File: config.mk
export PLATFORM = asap7
export DESIGN_NAME = state_sequencer
export DESIGN_NICKNAME = d
export VERILOG_FILES = /design/src/rtl/state_sequencer.sv
export SDC_FILE = /design/constraint.sdc
export NUM_CORES = 1
export LEC_CHECK = 0
export BUFFER_PORTS_ARGS = -buffer_cell BUFx2_ASAP7_75t_R
export CAP_MARGIN = 25
export CORE_UTILIZATION = 56
export CORNER = BC
export DETAILED_ROUTE_END_ITERATION = 8
export GPL_TIMING_DRIVEN = 0
export PLACE_DENSITY = 0.88
export SKIP_CTS_REPAIR_TIMING = 1
export SYNTH_ARGS = -nofsm -noshare
export SYNTH_HDL_FRONTEND = slang
export SYNTH_SLANG_ARGS = --single-unit
export TNS_END_PERCENT = 5
File: constraint.sdc
# times in ps, capacitances in fF
create_clock -name clk -period 210 [get_ports clk]
set_input_delay 52.5 -clock clk [delete_from_list [all_inputs] [get_ports clk]]
set_output_delay 52.5 -clock clk [all_outputs]
set_load 10 [all_outputs]
File: src/rtl/state_sequencer.sv
// Control FSM that steps a bit-serial floating-point multiply-accumulate datapath through its phases.
// Optional abort input is compiled in only when SEQ_ABORT_EN is defined.
module state_sequencer #(
  parameter int EXP_W = 8,
  parameter int MAN_W = 8
) (
  input  logic       clk,
  input  logic       rst,
  input  logic       start,
  input  logic       data_valid,
`ifdef SEQ_ABORT_EN
  input  logic       abort,
`endif
  output logic [3:0] state_ctrl,
  output logic [4:0] bit_idx,
  output logic       busy
);

  typedef enum logic [3:0] {
    IDLE               = 4'b0000,
    STORE_DATA         = 4'b0001,
    EXP_ADD_CS         = 4'b0010,
    EXP_ADD_BITWISE    = 4'b0011,
    STORE_EMAX         = 4'b0100,
    EMAX_OUTPUT_ADD    = 4'b0101,
    FIND_EXP_BIT       = 4'b0110,
    SHIFT_MANTISSA     = 4'b0111,
    PARTIAL_MUL        = 4'b1000,
    PARTIAL_SUM_OUTPUT = 4'b1001,
    DONE               = 4'b1111
  } state_t;

  localparam logic [4:0] EXP_LAST = 5'(EXP_W);
  localparam logic [4:0] MAN_LAST = 5'(MAN_W - 1);

  state_t     state;
  state_t     next_state;
  logic [4:0] next_idx;

  // Exponent phases run EXP_W+1 steps; mantissa phases run MAN_W two-state pairs sharing one index.
  always_comb begin
    next_state = IDLE;
    next_idx   = '0;
    case (state)
      IDLE:            next_state = start ? STORE_DATA : IDLE;
      STORE_DATA:      next_state = data_valid ? EXP_ADD_CS : STORE_DATA;
      EXP_ADD_CS:      next_state = EXP_ADD_BITWISE;
      EXP_ADD_BITWISE: begin
        if (bit_idx == EXP_LAST) begin
          next_state = STORE_EMAX;
        end else begin
          next_state = EXP_ADD_BITWISE;
          next_idx   = bit_idx + 5'd1;
        end
      end
      STORE_EMAX:      next_state = EMAX_OUTPUT_ADD;
      EMAX_OUTPUT_ADD: begin
        if (bit_idx == EXP_LAST) begin
          next_state = FIND_EXP_BIT;
        end else begin
          next_state = EMAX_OUTPUT_ADD;
          next_idx   = bit_idx + 5'd1;
        end
      end
      FIND_EXP_BIT: begin
        next_state = SHIFT_MANTISSA;
        next_idx   = bit_idx;
      end
      SHIFT_MANTISSA: begin
        if (bit_idx == MAN_LAST) begin
          next_state = PARTIAL_MUL;
        end else begin
          next_state = FIND_EXP_BIT;
          next_idx   = bit_idx + 5'd1;
        end
      end
      PARTIAL_MUL: begin
        next_state = PARTIAL_SUM_OUTPUT;
        next_idx   = bit_idx;
      end
      PARTIAL_SUM_OUTPUT: begin
        if (bit_idx == MAN_LAST) begin
          next_state = DONE;
        end else begin
          next_state = PARTIAL_MUL;
          next_idx   = bit_idx + 5'd1;
        end
      end
      DONE:            next_state = IDLE;
      default:         next_state = IDLE;
    endcase
`ifdef SEQ_ABORT_EN
    if (abort) begin
      next_state = IDLE;
      next_idx   = '0;
    end
`endif
  end

  // busy is registered from the next state so it lines up exactly with state_ctrl.
  always_ff @(posedge clk or posedge rst) begin
    if (rst) begin
      state   <= IDLE;
      bit_idx <= '0;
      busy    <= 1'b0;
    end else begin
      state   <= next_state;
      bit_idx <= next_idx;
      busy    <= (next_state != IDLE);
    end
  end

  assign state_ctrl = state;

endmodule

==> results of run 1 <==
logic make-up after synthesis:
group / Yosys count
xor gates and xnor gates: 2
AOI/OAI and AO/OA: 28
buffers and inverters: 20
DFF: 10
and+or+nand+nor: 35
other: 1
final timing paths:
check	cells after the start	slack (ps)	endpoint	from
max	3	5	state_ctrl[0]	state_ctrl[0]
min	2	35	bit_idx[1]	rst
min in group clk	3	56	state_ctrl[0]	start
max in group asynchronous	2	164	bit_idx[4]	rst
min reg2reg	3	64	bit_idx[1]	bit_idx[0]
max reg2reg	7	9	busy	bit_idx[1]
layout make-up:
cell class / count / area (um^2)
Buffer: 8 / 0.816
Clock buffer: 4 / 0.394
Fill cell: 111 / 6.24
Inverter: 12 / 0.554
Multi-Input combinational cell: 65 / 7.06
Sequential cell: 10 / 3.79
Tap cell: 34 / 0.991
Tie cell: 10 / 0.437
Timing Repair Buffer: 14 / 1.04
layer usage:
metal | up-vias | routed length [um] | global-route usage [%]
M1 | 380 | - | -
M2 | 531 | 85 | 17.5
M3 | 67 | 114 | 14.1
M4 | 6 | 28 | 1.17
M5 | 0 | 5 | 2.39
M6 | 0 | 0 | 0
M7 | - | 0 | 0
power groups by stage:
stage                     Clock [mW]  Sequential [mW]  Combinational, mW
after floorplan                    0            0.110              0.381
after global routing          0.0680            0.111              0.450
after CTS                     0.0659            0.110              0.433
after detailed placement           0            0.112              0.432
final                         0.0653            0.110              0.435
after global placement             0            0.111              0.429
synthesized netlist by cell type:
cell type	number
INVx1	12
DFFASRHQNx1	10
AO21x1	8
NAND2x1	6
AND2x2	5
NOR2x1	5
AND3x1	4
AND4x1	4
BUFx2	4
OA211x2	4
OR3x1	4
AO22x1	3
BUFx6f	3
OAI21x1	3
OR2x2	3
AO32x1	2
OA21x2	2
OA31x2	2
XOR2x2	2
AND5x1	1
AO211x2	1
AO31x2	1
AOI21x1	1
AOI22x1	1
BUFx3	1
OR4x1	1
OR4x2	1
OR5x1	1
TIEHIx1	1
registers in the layout (all words and copies together), names as in the netlist:
register,cells
state_ctrl,4
bit_idx,5
busy,1
worst register-to-register path, stage by stage (launching register included):
cell and delay, ps:
DFFASRHQNx1 44, BUFx6f 18, OR3x1 24, OR4x2 34, OR2x2 18, AO32x1 21
BUFx3 14, OR4x1 24
cells in the final DEF, fill, tap and decap left out, drive strengths merged, types with 2 or more instances in the layout:
| cell | netlist | final |
|---|---|---|
| OR3 | 4 | 4 |
| AND2 | 5 | 5 |
| INV | 12 | 12 |
| BUF | 8 | 26 |
| OA21 | 2 | 2 |
| NOR2 | 5 | 5 |
| OA31 | 2 | 2 |
| XOR2 | 2 | 2 |
| NAND2 | 6 | 6 |
| OR2 | 3 | 3 |
| DFFASRHQN | 10 | 10 |
| OR4 | 2 | 2 |
| AO22 | 3 | 3 |
| TIEHI | 1 | 10 |
| OAI21 | 3 | 3 |
| AND4 | 4 | 4 |
| AO21 | 8 | 8 |
| AO32 | 2 | 2 |
| AND3 | 4 | 4 |
| OA211 | 4 | 4 |
metrics by stage:
step	utilization (%)	area (um^2)	hold slack (ps)	worst slack [ps]
final	70.7	15.1	34.7	5.42
after global placement	68.5	14.6	63.9	5.37
after global routing	70.7	15.1	35.5	1.41
after detailed placement	68.5	14.6	64.3	4.89
after floorplan	-	12.7	50.6	4.05
after CTS	70.3	15.0	34.4	2.57
==> flow_summary.yaml, run 1 <==
timing:
  tightest_slew_ps: 62.1
  period_share_pct: 97.4
  setup_viol: 0
  skew_ps: 2.10
  tns_ps: 0
  slew-limit-headroom_pct: 80.6
  grt_setup_unrepaired: "false"
  final.min_clock_period_ps: 205
  slew_viol_final: 0
  fmax_mhz: 4890
  hold_viol: 0
clocking:
  cts.sinks: 10
  cts-root-buf: "BUFx2"
  numCtsBuffers: 3
  cts_tree: "built"
  clk_pin_slew_worst_paths_ps: 15
  htreeDepth: 1
  cts_buffer_depth: 2
  clk_latency_ps: 29
final_layout:
  num-nets-final: 128
  drive_gt1_share_pct: 39.8
  areaGrowthSynthToFinish_pct: 23.2
  final_cells: 157
  diodes: 0
grt:
  grt_pass1_wl_um: 406
  grt_max_degree: 11
  grt_pass1_vias: 928
  gr-total-overflow: 0
  grtUsageTotal_pct: 7.20
route:
  wl_per_cell_um: 1.49
  via_count: 984
  routed_wl_um: 234
  drc: 0
  drt-initial-drc-count: 29
  via_per_inst: 6.27
  final_antenna_net_count: 0
  drt_first_pass_iters: 3
synthesis:
  avgSynthCellArea_um2: 0.127
  synthCells: 96
  synth-simple-area-share_pct: 26.3
  seq_area_frac_synth_pct: 31.0
  synth_compound_area_share_pct: 28.7
  synth_seq_cells: 10
  synth_top_area_share_pct: 31.0
  synth.area.top_cells: "DFFASRHQNx1, AO21x1, INVx1"
  syn-cell-area_um2: 12.2
  yosys.area.top_type: "DFFASRHQNx1"
  synth_comb_area_leader: "compound AO/OA/AOI/OAI gates"
  synth_cell_types: 29
  yosys.area_share.adder_pct: 0
  yosysWarningCount: 1
  synth-xor-area-share_pct: 2.62
power_and_ir_drop:
  comb_power_share_pct: 71.2
  sequentialPowerShare_pct: 18.1
  net-switching-power_uw: 291
  p_int_uw: 320
  fin_total_pwr_uw: 610
  p_leak_nw: 8.18
  power_density_nw_per_um2: 40500
  pwr-share-clk_pct: 10.7
  ir_worst_vdd_v: 0.0141
  netSwitchingFraction_pct: 47.6
placement:
  place.gp.congestion: 0.462
  hpwl_um: 186
  dpl.cell_count: 152
  port_buffers: 13
setup_path:
  cp.required_ps: 158
  crit_type: "reg2out"
  cp-end-kind: "output pin"
  critical_path.max_fanout: 9
  worstSetupStartpointType: "register"
  cpPeakStageDelay_ps: 43
  critical_path.top_delay_family: "buffers and inverters"
  worstPathArrival_ps: 152
  crit_buf_inv: 3
  slowest_stage: "DFFASRHQNx1"
  worstPathCellList: "BUFx6f, INVx1, BUFx2"
floorplan:
  dieArea_um2: 44.5
  die_x_um: 6.67
  start_util_pct: 57.4
  rows: 17
  core_area_um2: 21.3
  die_h_um: 6.67
  io_pins: 14
hold_path:
  hp-class: "in2async"
run_status:
  outcome: "complete, no violations"
run:
  maxCapViolCount: 0
Note: power is estimated with default switching activity, not from simulation.
==> run 2: changes to the inputs <==
Settings changed: ABC_AREA from default to 1, CORE_UTILIZATION 56 to 57.
==> run 2 against run 1 <==
  * Maximum frequency increased by 7.8%
  * Routed wire length decreased by 17%
  * Hold slack improved by 0.57 ps
  * Sequential share of layout area decreased by 1.2 points
  * Cell area increased by 5.2%
  * Register-to-register slack improved by 19 ps
  * Clock power decreased by 36%
  * Via count decreased by 14%
  * Total power decreased by 84%
  * Clock-buffer cell count decreased by 1
  * Die area increased by 4.8%
  * Critical endpoint is now state_ctrl[2]
==> flow_summary.yaml, run 2 <==
timing:
  tightest_slew_ps: 59.6
  slew-limit-headroom_pct: 81.4
  period_share_pct: 90.3
  tns_ps: 0
  slew_viol_final: 0
  hold_viol: 0
  final.min_clock_period_ps: 190
  setup_viol: 0
  skew_ps: 1.33
  layout_setup_ws_ps: 20.3
  grt_setup_unrepaired: "false"
  fmax_mhz: 5270
route:
  top_layer: "M5"
  drt-initial-drc-count: 15
  m3_length_um: 100
  m2Wirelength_um: 65
  via_per_inst: 5.21
  drt_first_pass_iters: 2
  routed_wl_um: 194
  drc: 0
  wl_per_cell_um: 1.20
  via_count: 844
  m4_length_um: 17
  final_antenna_net_count: 0
floorplan:
  die_x_um: 6.83
  dieArea_um2: 46.7
  die_h_um: 6.83
  core_area_um2: 22.1
  rows: 17
  start_util_pct: 60.3
  io_pins: 14
power_and_ir_drop:
  p_leak_nw: 10.5
  power_density_nw_per_um2: 6140
  ir_worst_vdd_v: 0.00311
  fin_total_pwr_uw: 97.5
synthesis:
  synth_compound_area_share_pct: 12.2
  synth.area.top_cells: "DFFASRHQNx1, NAND2x1, NOR3x1"
  yosysWarningCount: 1
  synth_top_area_share_pct: 28.5
  synthCells: 103
  synth-xor-area-share_pct: 2.52
  synth_seq_cells: 10
  async_reset_ff_share_pct: 100
  synth.most_common_cell: "NAND2x1"
  synth-simple-area-share_pct: 42.5
  yosys.area.top_type: "DFFASRHQNx1"
  syn-cell-area_um2: 13.3
  ys.flop_type: "DFFASRHQNx1"
  avgSynthCellArea_um2: 0.129
  synth_comb_area_leader: "simple AND/OR/NAND/NOR gates"
  yosys.area_share.adder_pct: 0
  synth_common_cells: "NAND2x1, INVx1, DFFASRHQNx1"
  seq_area_frac_synth_pct: 28.5
  synth_cell_types: 29
hold_path:
  hp-class: "in2async"
final_layout:
  multi_input_area_um2: 7.61
  n_fill_cell: 116
  final_area_um2: 15.9
  seqCellArea_um2: 3.79
  num-nets-final: 134
  diodes: 0
  regMostFlops: "bit_idx"
  areaGrowthSynthToFinish_pct: 19.2
  largest_register_ffs: 5
  mostFrequentLayoutCell: "NAND2x1"
  final_cells: 162
  layout_common_cells: "NAND2x1, BUFx2, INVx1, DFFASRHQNx1, TIEHIx1"
  drive_gt1_share_pct: 34.4
placement:
  dpl_cell_area_um2: 15.6
  hpwl_um: 170
  port_buffers: 13
  pre_cts_slack_ps: 32.0
  dpl.cell_count: 159
  place.gp.congestion: 0.479
clocking:
  numCtsBuffers: 3
  clk_latency_ps: 28
  htreeDepth: 1
  cts_tree: "built"
  cts-root-buf: "BUFx2"
  clk_pin_slew_worst_paths_ps: 13
  cts_buffer_depth: 2
  cts.sinks: 10
grt:
  grt_max_degree: 11
  grt_pass1_vias: 891
  gr-total-overflow: 0
  grtUsageTotal_pct: 5.95
  grt_pass1_wl_um: 338
setup_path:
  startpoint: "state_ctrl[2]"
  cp-end-kind: "output pin"
  cp.required_ps: 158
  critical_path.max_fanout: 5
  worstSetupStartpointType: "register"
  crit_type: "reg2out"
  worstPathArrival_ps: 137
  regToRegStartpoint: "state_ctrl[2]"
run:
  maxCapViolCount: 0
run_status:
  outcome: "complete, no violations"
[run 2: through the flow]
step / hold slack (ps) / util, %
2_1_floorplan: 41.6 / -
3_3_place_gp: 43.0 / 70.9
3_5_place_dp: 44.9 / 70.9
4_1_cts: 35.4 / 71.9
5_1_grt: 35.9 / 71.9
6_report: 35.3 / 71.9
[run 2: critical path: stages (launching register included)]
cell,delay [ps]
DFFASRHQNx1,62
INVx5,16
BUFx2,29
[run 2: power breakdown]
group / switching [mW] / total, mW / internal (mW)
clock: 0.0224 / 0.0416 / 0.0192
combinational: 0.00401 / 0.00518 / 0.00116
sequential: 0 / 0.0507 / 0.0507
total: 0.0264 / 0.0975 / 0.0711
[run 2: final cells by class]
class,count,area share (%)
Multi-Input combinational cell,67,48.0
Sequential cell,10,23.9
Inverter,22,8.27
Tap cell,34,6.25
Timing Repair Buffer,13,5.97
Buffer,3,3.49
Tie cell,10,2.76
Clock buffer,3,1.38
[run 2: cells by family (layout without fill, tap and decap cells)]
group                  Yosys count  in the layout
AO/OA/AOI/OAI                   14             14
XOR/XNOR                         2              2
buffers and inverters           25             41
flip-flops                      10             10
other                            1             10
AND/OR/NAND/NOR                 51             51
[run 2: worst paths after layout]
check	cells after the start	to	slack, ps
worst min-delay path	2	busy	35
min in group clk	1	bit_idx[4]	45
max in group asynchronous	2	bit_idx[2]	163
worst max register to register	8	bit_idx[3]	28
worst min register to register	1	bit_idx[4]	45
worst max-delay path	2	state_ctrl[2]	20
[run 2: routing by layer]
layer / vias up / track usage (%)
M6: 0 / 0
M7: - / 0
M4: 14 / 2.29
M1: 350 / -
M3: 37 / 12.3
M2: 443 / 12.2
M5: 0 / 2.34
